==> src/rtl/lane_src_pkg.sv <==
// Shared types and helpers for the lane_src frame replayer: FSM states,
// the byte width, counter sizing and the beat record presented on the lanes.
package lane_src_pkg;

    localparam int BYTE_W = 8;

    typedef enum logic [1:0] {
        IDLE  = 2'd0,
        LOAD  = 2'd1,
        DRAIN = 2'd2
    } state_e;

    typedef struct packed {
        logic [BYTE_W-1:0] data;
        logic [3:0]        idx;
        logic              last;
    } beat_t;

    // One extra bit so a count can reach DEPTH itself without wrapping.
    function automatic int cnt_w(input int depth);
        return $clog2(depth) + 1;
    endfunction

endpackage

==> src/rtl/lane_src_buf.sv <==
// Frame byte store: DEPTH x 8 registers, one synchronous write port and one
// combinational read port. Contents are deliberately left unreset.
module lane_src_buf
    import lane_src_pkg::*;
#(
    parameter int DEPTH = 8,
    localparam int AW = $clog2(DEPTH)
) (
    input  logic              clk_i,
    input  logic              we_i,
    input  logic [AW-1:0]     waddr_i,
    input  logic [BYTE_W-1:0] wdata_i,
    input  logic [AW-1:0]     raddr_i,
    output logic [BYTE_W-1:0] rdata_o
);

    logic [BYTE_W-1:0] mem_q [DEPTH];

    always_ff @(posedge clk_i) begin
        if (we_i) begin
            mem_q[waddr_i] <= wdata_i;
        end
    end

    assign rdata_o = mem_q[raddr_i];

endmodule

==> src/rtl/lane_src.sv <==
// Loads one frame of bytes from a writer, then replays it beat-by-beat onto
// the three narrowing lanes (low bits, resized byte, beat index).
module lane_src
    import lane_src_pkg::*;
#(
    parameter int P1 = 4,
    parameter int P2 = 5
) (
    input  logic          clk,
    input  logic          rst_n,
    input  logic          wr_valid,
    output logic          wr_ready,
    input  logic [7:0]    wr_data,
    input  logic          wr_last,
    input  logic          flush,
    output logic          out_valid,
    input  logic          out_ready,
    output logic [P1-1:0] out1,
    output logic [P2-1:0] out2,
    output logic [3:0]    out3,
    output logic          out_last,
    output logic          busy
);

    localparam int DEPTH = 2 * P1;
    localparam int AW    = $clog2(DEPTH);
    localparam int CNT_W = cnt_w(DEPTH);
    localparam logic [CNT_W-1:0] CNT_ONE  = CNT_W'(1);
    localparam logic [CNT_W-1:0] LAST_IDX = CNT_W'(DEPTH - 1);

    if (P1 < 1 || P1 > BYTE_W) begin : g_p1_range
        $error("lane_src: P1 must lie in 1..8");
    end

    state_e            state_q, state_d;
    logic [CNT_W-1:0]  wr_cnt_q, wr_cnt_d;
    logic [CNT_W-1:0]  rd_cnt_q, rd_cnt_d;
    logic [CNT_W-1:0]  len_q, len_d;
    logic [BYTE_W-1:0] rd_byte;
    logic              wr_fire;
    logic              rd_fire;
    logic              close_frame;
    beat_t             beat;

    // wr_ready is gated by rst_n so it reads 0 throughout reset.
    assign wr_ready    = rst_n && (state_q == IDLE || state_q == LOAD);
    assign out_valid   = (state_q == DRAIN);
    assign busy        = (state_q != IDLE);
    assign wr_fire     = wr_valid && wr_ready && !flush;
    assign rd_fire     = out_valid && out_ready;
    assign close_frame = wr_fire && (wr_last || wr_cnt_q == LAST_IDX);

    lane_src_buf #(
        .DEPTH (DEPTH)
    ) u_buf (
        .clk_i   (clk),
        .we_i    (wr_fire),
        .waddr_i (AW'(wr_cnt_q)),
        .wdata_i (wr_data),
        .raddr_i (AW'(rd_cnt_q)),
        .rdata_o (rd_byte)
    );

    assign beat.data = rd_byte;
    assign beat.idx  = 4'(rd_cnt_q);
    assign beat.last = (rd_cnt_q == len_q - CNT_ONE);

    // Lanes read zero whenever no beat is on offer.
    assign out1     = out_valid ? P1'(beat.data) : '0;
    assign out2     = out_valid ? P2'(beat.data) : '0;
    assign out3     = out_valid ? beat.idx : '0;
    assign out_last = out_valid && beat.last;

    always_comb begin
        state_d  = state_q;
        wr_cnt_d = wr_cnt_q;
        rd_cnt_d = rd_cnt_q;
        len_d    = len_q;
        if (flush) begin
            state_d  = IDLE;
            wr_cnt_d = '0;
            rd_cnt_d = '0;
            len_d    = '0;
        end else begin
            case (state_q)
                IDLE, LOAD: begin
                    if (wr_fire) begin
                        wr_cnt_d = wr_cnt_q + CNT_ONE;
                        state_d  = LOAD;
                        if (close_frame) begin
                            state_d = DRAIN;
                            len_d   = wr_cnt_q + CNT_ONE;
                        end
                    end
                end
                DRAIN: begin
                    if (rd_fire) begin
                        if (beat.last) begin
                            state_d  = IDLE;
                            wr_cnt_d = '0;
                            rd_cnt_d = '0;
                            len_d    = '0;
                        end else begin
                            rd_cnt_d = rd_cnt_q + CNT_ONE;
                        end
                    end
                end
                default: begin
                    state_d = IDLE;
                end
            endcase
        end
    end

    always_ff @(posedge clk or negedge rst_n) begin
        if (!rst_n) begin
            state_q  <= IDLE;
            wr_cnt_q <= '0;
            rd_cnt_q <= '0;
            len_q    <= '0;
        end else begin
            state_q  <= state_d;
            wr_cnt_q <= wr_cnt_d;
            rd_cnt_q <= rd_cnt_d;
            len_q    <= len_d;
        end
    end

endmodule
==> config.mk <==
export PLATFORM = ihp-sg13g2
export DESIGN_NAME = lane_src
export DESIGN_NICKNAME = d
export VERILOG_FILES = /design/src/rtl/lane_src_pkg.sv /design/src/rtl/lane_src_buf.sv /design/src/rtl/lane_src.sv
export SDC_FILE = /design/constraint.sdc
export NUM_CORES = 1
export LEC_CHECK = 0
export BUFFER_PORTS_ARGS = -buffer_cell sg13g2_buf_2
export CORE_MARGIN = 24
export CORE_UTILIZATION = 50
export DETAILED_ROUTE_END_ITERATION = 8
export PLACE_DENSITY = 0.68
export SETUP_SLACK_MARGIN = 0.05
export SYNTH_ARGS = -nofsm -noshare
export SYNTH_HDL_FRONTEND = slang
export SYNTH_SLANG_ARGS = --single-unit
==> constraint.sdc <==
create_clock -name clk -period 2.9 [get_ports clk]
set_input_delay 0.29 -clock clk [delete_from_list [all_inputs] [get_ports clk]]
set_output_delay 0.29 -clock clk [all_outputs]
set_load 0.02 [all_outputs]
After elaboration in Yosys (flattened, before gate mapping)
Memory sizes are Yosys's and may differ from the RTL's.
Index checks and enable logic that the tools add are counted.
{"block": "op_classes", "addsub": 3, "eq_ne": 8, "muxes": 24, "n_reduce_logical": 19}
{"operator": "4-bit 2-to-1 mux", "count": 13}
{"operator": "4-bit one-hot mux with 2 select lines", "count": 2}
{"operator": "2-bit 2-to-1 mux", "count": 5}
{"operator": "4-bit by 1-bit adder with 4-bit output, second input constant", "count": 2}
{"operator": "1-bit logical AND", "count": 6}
{"operator": "3-bit by 2-bit inequality test with 1-bit output, second input constant", "count": 2}
{"operator": "3-bit inequality test, second input constant", "count": 2}
{"operator": "2-bit nonzero test", "count": 3}
{"operator": "5-bit 2-to-1 mux", "count": 1}
{"operator": "5-bit AND reduction", "count": 1}
{"operator": "4-bit by 3-bit equality test with 1-bit output, second input constant", "count": 1}
{"operator": "4-bit equality test", "count": 1}
{"operator": "2-bit one-hot mux with 2 select lines", "count": 1}
{"operator": "4-bit AND reduction", "count": 1}
{"operator": "4-bit by 1-bit subtractor with 4-bit output, second input constant", "count": 1}
{"operator": "3-bit AND reduction", "count": 1}
{"operator": "3-bit nonzero test", "count": 1}
{"operator": "2-bit by 1-bit equality test with 1-bit output, second input constant", "count": 1}
{"operator": "2-bit equality test, second input constant", "count": 1}
{"operator": "2-bit logical NOT", "count": 1}
{"operator": "1-bit logical OR", "count": 2}
{"operator": "1-bit 2-to-1 mux", "count": 2}
{"operator": "2-bit AND reduction", "count": 1}
{"operator": "2-bit OR reduction", "count": 1}
{"operator": "1-bit logical NOT", "count": 1}
{"block": "word_totals", "register_bits": 14, "mem_bits_rw": 64, "input_bits": 14, "out_inout_bits": 17, "elab_cells": 59, "n_memories": 1}
{"memory": "u_buf.mem_q", "words": 8, "width": 8, "read_ports": 1, "rd_clocked_by_memory_dff": 0, "write_ports": 1, "line_no": "lane_src_buf.sv:17", "source": "logic [BYTE_W-1:0] mem_q [DEPTH];"}

Longest topological paths before layout
Gate-level depths: netlist of run 1.
{"block": "logic_depth", "ltp_word": 10, "ltp_mapped": 7, "depth_no_buf": 6}

Modules after synthesis
From an unflattened synthesis of run 1, not the netlist that was laid out.
{"block": "unflattened", "cells_unflattened": 304, "area_unflattened_um2": 7141.4}
{"mod": "lane_src_buf", "instances": 1, "cells_each": 175, "area_per_inst_um2": 5370.6, "seq_area_each_um2": 3135.3}
{"mod": "lane_src", "instances": 1, "cells_each": 129, "area_per_inst_um2": 1770.7, "seq_area_each_um2": 685.8}

Worst setup path before layout of run 1
Ideal clock, no wire load.
{"block": "synth_path", "kind": "reg-to-output", "from": "reg rd_cnt_q[0]", "to": "out out2[0]", "t_arrival_ns": 1.043, "t_required_ns": 2.610, "path_slack_ns": 1.567, "stages_incl_launch_ff": 7, "n_path_buf": 3, "path_cell_list": "dfrbpq_1 buf_4 buf_2 mux4_1 nand2_1 a21oi_1 buf_1"}
{"block": "synth_via", "elab_chain_len": 2}
{"item": "start: declaration", "line_no": "lane_src.sv:37", "source": "logic [CNT_W-1:0] rd_cnt_q, rd_cnt_d;"}
{"item": "start signal: assignment", "line_no": "lane_src.sv:124", "source": "rd_cnt_q <= rd_cnt_d;"}
{"item": "memory read 8 x 8 bit"}
{"item": "5-bit 2-to-1 mux", "line_no": "lane_src.sv:70", "source": "assign out2 = out_valid ? P2'(beat.data) : '0;"}
{"item": "end: declaration", "line_no": "lane_src.sv:19", "source": "output logic [P2-1:0] out2,"}
No other way between the ends.

Worst setup path after layout of run 1
{"block": "layout_path", "from": "reg rd_cnt_q[0]", "to": "out out2[1]"}
The elaborated chain is that of the path after synthesis.

==> results.tsv, run 1 <==
stage	metric	value	unit
die	core area	9950	µm²
setup_path	CP Data Required Time	2610	ps
routing	Metal2 Wirelength	4.50	mm
timing	Slew Limit Headroom	82.8	%
clocking	H-tree depth	3	
yosys	Post-Syn Instances	246	
clocking	number of buffers created by CTS	9	
global_routing	Metal4 Usage GRT	0	%
timing	period utilisation layout	64.3	%
clocking	Worst-Skew Late Latency	240	ps
final_layout	non-filler cells, final	319	
worst_hold_path	Hold Path Origin	flush	
placement	GPL Wtd Cong	0.461	
timing	final number of setup-violating endpoints	0	
routing	total number of vias	1830	
power_and_ir_drop	Leak Pwr	287	nW
die	die width	149	µm
setup_path	Worst Setup Start Kind	flip-flop	
worst_hold_path	Hold Path Class	input pin to flip-flop	
setup_path	crit path max fanout	6	
routing	DR DRC count	0	
setup_path	CP endpoint kind	output pin	
timing	Final TNS setup	0	ps
job	Max Cap Viol	0	
timing	WHS	231	ps
global_routing	pin count of the biggest net entering global routing	9	
yosys	synthesized area per cell	20.9	µm²
clocking	Post CTS Setup Buffer Count	0	
routing	Post-Route WL	8.23	mm
setup_path	FF-to-FF path depth	6	
placement	Port-buffer cells	27	
final_layout	NumNets Final	333	
clocking	CTS resizes	0	
power_and_ir_drop	cell area power density	303	nW/µm²
placement	pre-CTS WS	1260	ps
clocking	CTS sink cnt	54	
global_routing	grt ovf	0	
final_layout	Core Util, Final	57.6	%
outcome	outcome	complete, no violations	
clocking	clock root cell	buf_4	
global_routing	initial antenna violation count	0	
timing	Slew @ Worst Pin	431	ps
yosys	Yosys warning count	1	
yosys	sequential share of the synthesized area	51.5	%
setup_path	Setup Crit Path Kind	flip-flop to output pin	
final_layout	Ant. Diodes	0	
global_routing	GR Layer Usage Metal2	12.9	%
timing	max-fanout violation count	0	
global_routing	GRT Util Overall	5.20	%
worst_hold_path	hold depth	2	
global_routing	first-pass GRT wire length	12.7	mm
routing	antenna viol nets, final	0	
timing	Hold Vio Cnt, Final	0	
final_layout	multi-input logic area	2270	µm²
clocking	Clock Path Buffers	2	
routing	Metal3 WL post-DR	3.69	mm
final_layout	filler instances	545	
timing	Setup Skew	5.02	ps
global_routing	most crowded layer after global routing	Metal2	
timing	Max Freq	537	MHz
clocking	clock slew at reported path FFs	50	ps
clocking	Hold Buf Count CTS	0	
yosys	Synth cell types	35	
yosys	Mapped Area	5130	µm²
timing	RSZ-0062 raised after global routing	no	
die	Taps Inserted	0	
global_routing	vias in the first global route	1924	
power_and_ir_drop	Final Power	1.74	mW
die	die height	149	µm
final_layout	register area	2650	µm²
power_and_ir_drop	Peak VDD IR	2540	µV
routing	DR WL Metal4	45	µm
die	io pins	31	
final_layout	synthesis-to-finish area growth	11.7	%
final_layout	final instance area	5740	µm²
timing	fin. max-slew vios	0	
timing	Final WS setup	1040	ps
worst_hold_path	hold path endpoint	rd_cnt_q[1]$_DFFE_PN0P_	
die	Initial Util	51.6	%
placement	Inst Count DP	308	
setup_path	FF-to-FF setup slack	1470	ps
placement	dpl cell area	5590	µm²
placement	DP Wirelength	6.30	mm
yosys	Synth Register Bits	54	
setup_path	r2r endpoint	wr_cnt_q[1]$_DFFE_PN0P_	
global_routing	GRT Metal3 Usage	8.38	%
routing	Pre-antenna DRT Iters	4	
die	Rows	26	
clocking	CTS tree	done	
timing	minimum clock period after layout	1860	ps
final_layout	layout cell share with drive strength beyond 1	18.5	%
routing	1st-iter DRT viols	81	
setup_path	worst r2r src	rd_cnt_q[3]$_DFFE_PN0P_	
routing	WL/cell	25.8	µm
routing	vias per cell	5.74	
setup_path	Worst EP arrival	1570	ps
die	Die ar.	22300	µm²
-- state kept, by name (all words and copies together), names as in the netlist --
register,count
state_q,2
wr_cnt_q,4
len_q,4
u_buf.mem_q,40
rd_cnt_q,4
-- worst max-delay path by stage --
| stage | start | slack [ps] | endpoint |
|---|---|---|---|
| 4_1_cts | rd_cnt_q[0]$_DFFE_PN0P_ | 980 | out1[1] |
| 5_1_grt | rd_cnt_q[0]$_DFFE_PN0P_ | 880 | out2[1] |
| 2_1_floorplan | rd_cnt_q[0]$_DFFE_PN0P_ | 1570 | out2[0] |
| 3_5_place_dp | rd_cnt_q[0]$_DFFE_PN0P_ | 1260 | out1[1] |
| 6_report | rd_cnt_q[0]$_DFFE_PN0P_ | 1040 | out2[1] |
| 3_3_place_gp | rd_cnt_q[0]$_DFFE_PN0P_ | 1270 | out2[1] |
-- layer usage --
| layer | up-vias | share of wire, % |
|---|---|---|
| Metal5 | - | 0 |
| Metal4 | 0 | 0.55 |
| Metal3 | 14 | 45 |
| Metal2 | 796 | 55 |
| Metal1 | 1020 | - |
-- layout by cell type, fill, tap and decap left out, types with 9 or more instances in the layout --
| master | Yosys | layout |
|---|---|---|
| buf_4 | 2 | 9 |
| mux2_2 | 10 | 10 |
| nand2b_1 | 9 | 9 |
| inv_1 | 9 | 11 |
| dfrbpq_1 | 54 | 54 |
| buf_1 | 9 | 12 |
| tiehi | 1 | 40 |
| a21oi_1 | 20 | 20 |
| mux4_1 | 10 | 10 |
| nand2_1 | 23 | 23 |
| mux2_1 | 31 | 31 |
| buf_2 | 4 | 27 |
-- cell usage after synthesis (all sizes together) --
cell | instances | area, µm²
a21o | 6 | 78.0
a21oi | 20 | 181
a221oi | 1 | 14.5
a22oi | 3 | 32.5
and2 | 7 | 63.5
and3 | 1 | 12.7
buf | 16 | 154
dfrbpq | 54 | 2650
inv | 10 | 59.9
mux2 | 41 | 762
mux4 | 10 | 381
nand2 | 23 | 167
nand2b | 10 | 96.2
nand3 | 7 | 63.5
nand3b | 2 | 25.4
nand4 | 1 | 10.9
nor2 | 8 | 65.3
nor2b | 2 | 18.1
nor3 | 5 | 81.6
nor4 | 1 | 10.9
o21ai | 4 | 36.3
or2 | 4 | 41.7
or3 | 4 | 50.8
tiehi | 1 | 7.26
xnor2 | 4 | 58.1
xor2 | 1 | 14.5
-- cell families after synthesis --
logic type,share of synthesized area [%]
compound gates,6.68
simple gates,13.8
xor+xnor,1.41
buf+inv,4.17
mux,22.3
other cells,0.141
flops,51.5
-- critical path, cell delays in order, from the launching register on --
cell and delay (ps):
dfrbpq_1 210, buf_1 260, buf_1 300, mux4_1 310
nand2_1 50, a21oi_1 80, buf_2 120
-- where the power goes --
| part | switching, mW | internal, mW |
|---|---|---|
| Sequential | 0.0544 | 1.18 |
| Combinational | 0.0906 | 0.141 |
| Clock | 0.158 | 0.117 |
| Total | 0.303 | 1.43 |
-- layout make-up --
| type | count | area share (%) |
|---|---|---|
| Clock buffer | 9 | 2.28 |
| Clock inverter | 2 | 0.190 |
| Inverter | 10 | 1.04 |
| Multi-Input combinational cell | 165 | 39.5 |
| Sequential cell | 54 | 46.1 |
| Tie cell | 40 | 5.06 |
| Timing Repair Buffer | 39 | 5.79 |
No activity file was read; power rests on OpenSTA's default activity.
==> inputs of run 2 (changes only) <==
- ABC_AREA: default -> 1
- clock period: 2.9 -> 1.9 ns (I/O delays scaled with it)
==> results.tsv, run 2 <==
stage	metric	value	unit	change
outcome	outcome	complete, no violations		unchanged
timing	final number of setup-violating endpoints	0		unchanged
routing	Metal2 Wirelength	4.67	mm	was 4.50 mm
job	Max Cap Viol	0		unchanged
setup_path	critical path depth in cells	7		was 6
die	core area	9430	µm²	was 9950 µm²
timing	fin. max-slew vios	0		unchanged
yosys	most common cell in the netlist	nand2_1		was dfrbpq_1
power_and_ir_drop	Peak VDD IR	3290	µV	was 2540 µV
routing	total number of vias	2303		was 1830
routing	Metal3 WL post-DR	3.94	mm	was 3.69 mm
clocking	CTS resizes	0		unchanged
yosys	Post-Syn Instances	332		was 246
clocking	Clock Path Buffers	2		unchanged
final_layout	commonest non-fill, non-tap cell in the layout	nand2_1		was dfrbpq_1
setup_path	WP buf/inv	3		unchanged
yosys	area leader, netlist	dfrbpq_1		unchanged
power_and_ir_drop	Leak Pwr	248	nW	was 287 nW
yosys	Synth Register Bits	54		unchanged
power_and_ir_drop	register share of total power	68.2	%	was 70.8%
yosys	Synth cell types	23		was 35
timing	Setup Skew	6.98	ps	was 5.02 ps
placement	Inst Count DP	403		was 308
placement	GPL Wtd Cong	0.501		was 0.461
setup_path	FF-to-FF setup slack	590	ps	was 1470 ps
routing	1st-iter DRT viols	84		was 81
yosys	Mapped Area	5000	µm²	was 5130 µm²
final_layout	synthesis-to-finish area growth	14.1	%	was 11.7%
yosys	Synth Flop Type	dfrbpq_1		unchanged
global_routing	grt ovf	0		unchanged
yosys	Synth top area share	52.9	%	was 51.5%
global_routing	GRT Metal3 Usage	9.57	%	was 8.38%
placement	pre-CTS WS	550	ps	was 1260 ps
clocking	Worst-Skew Late Latency	240	ps	about the same
routing	antenna viol nets, final	0		unchanged
routing	DR DRC count	0		unchanged
timing	max-fanout violation count	0		unchanged
timing	Slew @ Worst Pin	222	ps	was 431 ps
final_layout	most frequent cells in the layout	nand2_1, dfrbpq_1, o21ai_1		was dfrbpq_1, tiehi, mux2_1
yosys	synthesized area per cell	15.1	µm²	was 20.9 µm²
yosys	Yosys warning count	1		unchanged
clocking	number of buffers created by CTS	9		unchanged
yosys	sequential share of the synthesized area	52.9	%	was 51.5%
setup_path	r2r endpoint	wr_cnt_q[3]$_DFFE_PN0P_		was wr_cnt_q[1]$_DFFE_PN0P_
global_routing	Metal4 Usage GRT	0	%	unchanged
setup_path	slowest library cell on the worst path	dfrbpq_1		was mux4_1
power_and_ir_drop	cell area power density	485	nW/µm²	was 303 nW/µm²
routing	DR WL Metal4	133	µm	was 45 µm
timing	Max Freq	629	MHz	
final_layout	Top reg by flops	u_buf.mem_q		unchanged
setup_path	CP Data Required Time	1710	ps	was 2610 ps
timing	period utilisation layout	83.7	%	
yosys	synth top area cells	dfrbpq_1, nand2_1, o21ai_1, nand2b_1, nand3_1		was dfrbpq_1, mux2_1, mux4_1, mux2_2, a21oi_1
setup_path	Worst EP arrival	1400	ps	was 1570 ps
timing	RSZ-0062 raised after global routing	no		unchanged
power_and_ir_drop	Clock power frac	15.2	%	was 15.8%
placement	DP Wirelength	6.75	mm	was 6.30 mm
global_routing	first-pass GRT wire length	14.0	mm	was 12.7 mm
routing	Post-Route WL	8.74	mm	was 8.23 mm
timing	Slew Limit Headroom	91.1	%	was 82.8%
global_routing	vias in the first global route	2433		was 1924
setup_path	Setup Crit Path Kind	flip-flop to output pin		unchanged
setup_path	crit path max fanout	8		was 6
die	io pins	31		unchanged
setup_path	CP endpoint kind	output pin		unchanged
setup_path	critical path's top delay family	buffers and inverters		unchanged
die	Initial Util	53.0	%	was 51.6%
timing	WHS	200	ps	was 231 ps
timing	Final WS setup	311	ps	was 1040 ps
final_layout	non-filler cells, final	414		was 319
die	Die ar.	21900	µm²	was 22300 µm²
power_and_ir_drop	switching part of the total power	21.8	%	was 17.4%
timing	minimum clock period after layout	1590	ps	
power_and_ir_drop	Final Power	2.76	mW	was 1.74 mW
setup_path	FF-to-FF path depth	13		was 6
die	die width	148	µm	was 149 µm
clocking	H-tree depth	3		unchanged
clocking	clock slew at reported path FFs	50	ps	about the same
setup_path	crit path cell chain	inv_1 > nor2_1 > buf_1 > a22oi_1 > a21oi_1 > or2_1 > buf_2		was buf_1 > buf_1 > mux4_1 > nand2_1 > a21oi_1 > buf_2
global_routing	most crowded layer after global routing	Metal2		unchanged
setup_path	CP peak stage delay	250	ps	was 310 ps
clocking	CTS tree	done		unchanged
setup_path	worst r2r src	rd_cnt_q[0]$_DFFE_PN0P_		was rd_cnt_q[3]$_DFFE_PN0P_
die	die height	148	µm	was 149 µm
final_layout	layout cell share with drive strength beyond 1	14.7	%	was 18.5%
global_routing	GR Layer Usage Metal2	13.4	%	was 12.9%
power_and_ir_drop	Int Pwr	2.16	mW	was 1.43 mW
die	Rows	25		was 26
placement	dpl cell area	5560	µm²	was 5590 µm²
global_routing	pin count of the biggest net entering global routing	9		unchanged
die	Taps Inserted	0		unchanged
timing	Hold Vio Cnt, Final	0		unchanged
timing	Final TNS setup	0	ps	unchanged
clocking	Post CTS Setup Buffer Count	0		unchanged
yosys	top cells by count, synth	nand2_1, dfrbpq_1, o21ai_1		was dfrbpq_1, mux2_1, nand2_1
placement	Port-buffer cells	27		unchanged
global_routing	initial antenna violation count	0		unchanged
final_layout	final instance area	5700	µm²	was 5740 µm²
final_layout	Core Util, Final	60.5	%	was 57.6%
routing	Pre-antenna DRT Iters	4		unchanged
final_layout	Ant. Diodes	0		unchanged
clocking	CTS sink cnt	54		unchanged
setup_path	Worst Setup Start Kind	flip-flop		unchanged
routing	WL/cell	21.1	µm	was 25.8 µm
final_layout	max reg flops	40		unchanged
worst_hold_path	Hold Path Class	input pin to async pin		was input pin to flip-flop
power_and_ir_drop	combinational power share	16.7	%	was 13.3%
final_layout	NumNets Final	428		was 333
clocking	Hold Buf Count CTS	0		unchanged
clocking	clock root cell	buf_4		unchanged
power_and_ir_drop	P_sw	0.602	mW	was 0.303 mW
global_routing	GRT Util Overall	5.64	%	was 5.20%
routing	vias per cell	5.56		was 5.74
==> run 2: changes by cell type in the layout (fill, tap and decap cells not counted), sizes merged, moves of 9 or more <==
cell / delta
nand2: +56
mux4: -10
inv: +17
mux2: -41
o21ai: +43
nand3: +9
nand2b: +12
nor2: +20
==> run 2: worst max path at each step <==
stage                                 start                           to
finish              rd_cnt_q[1]$_DFFE_PN0P_                      out2[2]
global route         state_q[1]$_DFFE_PN0P_                      out2[1]
CTS                 rd_cnt_q[1]$_DFFE_PN0P_                      out1[2]
detailed placement                    rst_n  u_buf.mem_q[6][0]$_DFFE_PP_
global placement                      rst_n  u_buf.mem_q[2][2]$_DFFE_PP_
floorplan            state_q[1]$_DFFE_PN0P_                      out2[1]
==> run 2: per-layer routing <==
layer / up-vias / share of wire, %
Metal1: 1251 / -
Metal2: 1021 / 53
Metal3: 31 / 45
Metal4: 0 / 1.5
Metal5: - / 0
==> run 2: final cells by class <==
cell class	instances	area (µm²)
Clock buffer	9	131
Multi-Input combinational cell	240	2110
Sequential cell	54	2650
Clock inverter	2	10.9
Fill cell	555	3730
Tie cell	40	290
Inverter	27	160
Timing Repair Buffer	42	354
==> run 2: logic make-up after synthesis <==
group	share of synthesized area [%]
AO/OA/AOI/OAI	13.1
flip-flops	52.9
other	0.145
AND/OR/NAND/NOR	27.8
XOR/XNOR	1.45
buffers and inverters	4.65
==> run 2: power groups by stage <==
stage               registers [mW]  logic, mW  clock network (mW)
detailed placement            1.91      0.458                   0
finish                        1.88      0.461               0.419
global placement              1.90      0.446                   0
CTS                           1.88      0.463               0.430
global route                  1.90      0.516               0.471
floorplan                     1.88      0.350                   0
==> inputs of run 3 (changes only) <==
- PLACE_DENSITY: 0.68 -> 0.71
- clock period: 1.9 -> 1.3 ns (I/O delays scaled with it)
==> results.tsv, run 3 (synthesis gave the netlist of run 2 again) <==
stage	metric	value	unit	change
outcome	outcome	complete, no violations		unchanged
worst_hold_path	Hold Path Class	input pin to flip-flop		was input pin to async pin
final_layout	Core Util, Final	66.0	%	was 60.5%
setup_path	r2r endpoint	wr_cnt_q[2]$_DFFE_PN0P_		was wr_cnt_q[3]$_DFFE_PN0P_
clocking	number of buffers created by CTS	9		unchanged
die	Rows	25		unchanged
clocking	CTS sink cnt	54		unchanged
routing	antenna viol nets, final	0		unchanged
final_layout	layout cell share with drive strength beyond 1	22.1	%	was 14.7%
routing	vias per cell	5.49		was 5.56
setup_path	CP endpoint kind	output pin		unchanged
setup_path	critical path's top delay family	buffers and inverters		unchanged
routing	Pre-antenna DRT Iters	4		unchanged
timing	Max Freq	799	MHz	
clocking	CTS tree	done		unchanged
timing	Hold Vio Cnt, Final	0		unchanged
final_layout	max reg flops	40		unchanged
placement	dpl cell area	5650	µm²	was 5560 µm²
final_layout	NumNets Final	461		was 428
die	Initial Util	53.0	%	unchanged
global_routing	initial antenna violation count	0		unchanged
clocking	clock root cell	buf_4		unchanged
timing	minimum clock period after layout	1250	ps	
die	die height	148	µm	unchanged
placement	Port-buffer cells	27		unchanged
timing	RSZ-0062 raised after global routing	yes		was no
worst_hold_path	hold depth	3		
die	die width	148	µm	unchanged
setup_path	crit path max fanout	8		unchanged
timing	max-fanout violation count	0		unchanged
setup_path	FF-to-FF setup slack	60	ps	was 590 ps
clocking	Hold Buf Count CTS	0		unchanged
setup_path	CP dominant cell by count	buf_8		
job	Max Cap Viol	0		unchanged
routing	total number of vias	2453		was 2303
final_layout	filler instances	497		was 555
final_layout	synthesis-to-finish area growth	24.6	%	was 14.1%
worst_hold_path	hold path endpoint	state_q[1]$_DFFE_PN0P_		
setup_path	worst r2r src	len_q[1]$_DFFE_PN0P_		was rd_cnt_q[0]$_DFFE_PN0P_
setup_path	Worst EP arrival	1120	ps	was 1400 ps
setup_path	Worst Setup Start Kind	flip-flop		unchanged
final_layout	final instance area	6230	µm²	was 5700 µm²
final_layout	Ant. Diodes	0		unchanged
routing	WL/cell	21.5	µm	was 21.1 µm
clocking	H-tree depth	3		unchanged
timing	Setup Skew	3.74	ps	was 6.98 ps
die	io pins	31		unchanged
setup_path	CP peak stage delay	220	ps	was 250 ps
setup_path	slowest library cell on the worst path	dfrbpq_2		was dfrbpq_1
global_routing	pin count of the biggest net entering global routing	9		unchanged
timing	fin. max-slew vios	0		unchanged
clocking	Worst-Skew Late Latency	230	ps	was 240 ps
final_layout	multi-input logic area	2190	µm²	was 2110 µm²
power_and_ir_drop	Final Power	4.23	mW	was 2.76 mW
die	Taps Inserted	0		unchanged
power_and_ir_drop	cell area power density	679	nW/µm²	was 485 nW/µm²
power_and_ir_drop	Peak VDD IR	4250	µV	was 3290 µV
final_layout	commonest non-fill, non-tap cell in the layout	nand2_1		unchanged
routing	Post-Route WL	9.60	mm	was 8.74 mm
timing	Slew @ Worst Pin	225	ps	was 222 ps
die	core area	9430	µm²	unchanged
routing	1st-iter DRT viols	149		was 84
setup_path	crit path cell chain	buf_8 > buf_4 > nand2b_1 > nand3_1 > a21oi_1 > or2_1 > buf_8		was inv_1 > nor2_1 > buf_1 > a22oi_1 > a21oi_1 > or2_1 > buf_2
final_layout	register area	2650	µm²	about the same
power_and_ir_drop	Leak Pwr	231	nW	was 248 nW
setup_path	CP Data Required Time	1170	ps	was 1710 ps
worst_hold_path	Hold Path Origin	wr_last		
setup_path	WP buf/inv	3		unchanged
die	Die ar.	21900	µm²	unchanged
clocking	clock slew at reported path FFs	50	ps	about the same
final_layout	Top reg by flops	u_buf.mem_q		unchanged
placement	pre-CTS WS	29.1	ps	was 550 ps
final_layout	most frequent cells in the layout	nand2_1, dfrbpq_1, o21ai_1		unchanged
timing	period utilisation layout	96.3	%	
setup_path	Setup Crit Path Kind	flip-flop to output pin		unchanged
placement	DP Wirelength	7.20	mm	was 6.75 mm
placement	GPL Wtd Cong	0.483		was 0.501
timing	Final WS setup	47.8	ps	was 311 ps
clocking	Clock Path Buffers	2		unchanged
global_routing	vias in the first global route	2374		was 2433
global_routing	GRT Util Overall	6.00	%	was 5.64%
setup_path	FF-to-FF path depth	12		was 13
timing	Slew Limit Headroom	91.0	%	was 91.1%
global_routing	grt ovf	0		unchanged
global_routing	first-pass GRT wire length	14.8	mm	was 14.0 mm
timing	final number of setup-violating endpoints	0		unchanged
routing	DR DRC count	0		unchanged
[run 3: metal layers]
| metal | global-route usage [%] | routed length, µm |
|---|---|---|
| Metal4 | 0 | 263 |
| Metal5 | 0 | 0 |
| Metal2 | 15.0 | 5280 |
| Metal3 | 9.62 | 4060 |
[run 3: worst max path at each step]
stage | to | slack [ps] | start | cells past startpoint
finish | out2[2] | 50 | rd_cnt_q[0]$_DFFE_PN0P_ | 7
global placement | wr_cnt_q[3]$_DFFE_PN0P_ | 90 | len_q[0]$_DFFE_PN0P_ | 13
detailed placement | wr_cnt_q[1]$_DFFE_PN0P_ | 30 | len_q[1]$_DFFE_PN0P_ | 12
CTS | out2[0] | 40 | rd_cnt_q[1]$_DFFE_PN0P_ | 6
floorplan | out2[1] | 70 | state_q[1]$_DFFE_PN0P_ | 8
global route | out2[2] | -60 | state_q[1]$_DFFE_PN0P_ | 8
[run 3: area by class of cell]
type                       instances  area share, %
clock inverter                     2          0.175
tie                               40           4.66
clock buffer                       9           2.10
inverter                          27           2.86
sequential                        54           42.6
multi-input combinational        240           35.2
timing repair buffer              75           12.4
[run 3: per-stage QoR]
step | setup TNS [ps] | hold WS, ps | std cells
global route | -382 | 125 | 447
floorplan | 0 | 227 | 371
finish | 0 | 144 | 447
detailed placement | 0 | 279 | 412
CTS | 0 | 130 | 426
global placement | 0 | 275 | 412
[run 3: tightest hold or removal path, delay by kind of cell]
family                 cells  cell delay, ps
AND/OR/NAND/NOR            1              50
AO/OA/AOI/OAI              1              70
buffers and inverters      1              50
[run 3: power by group]
part           switching [mW]  internal, mW  total (mW)
combinational           0.468         0.395       0.863
sequential              0.127          2.63        2.76
clock                   0.342         0.260       0.603
[run 3: what timing repair did]
action                                  CTS  global route
pin swaps                                 2            13
gates resized for setup                  20            28
endpoints found under the setup margin   16            30
setup buffers                             3            21
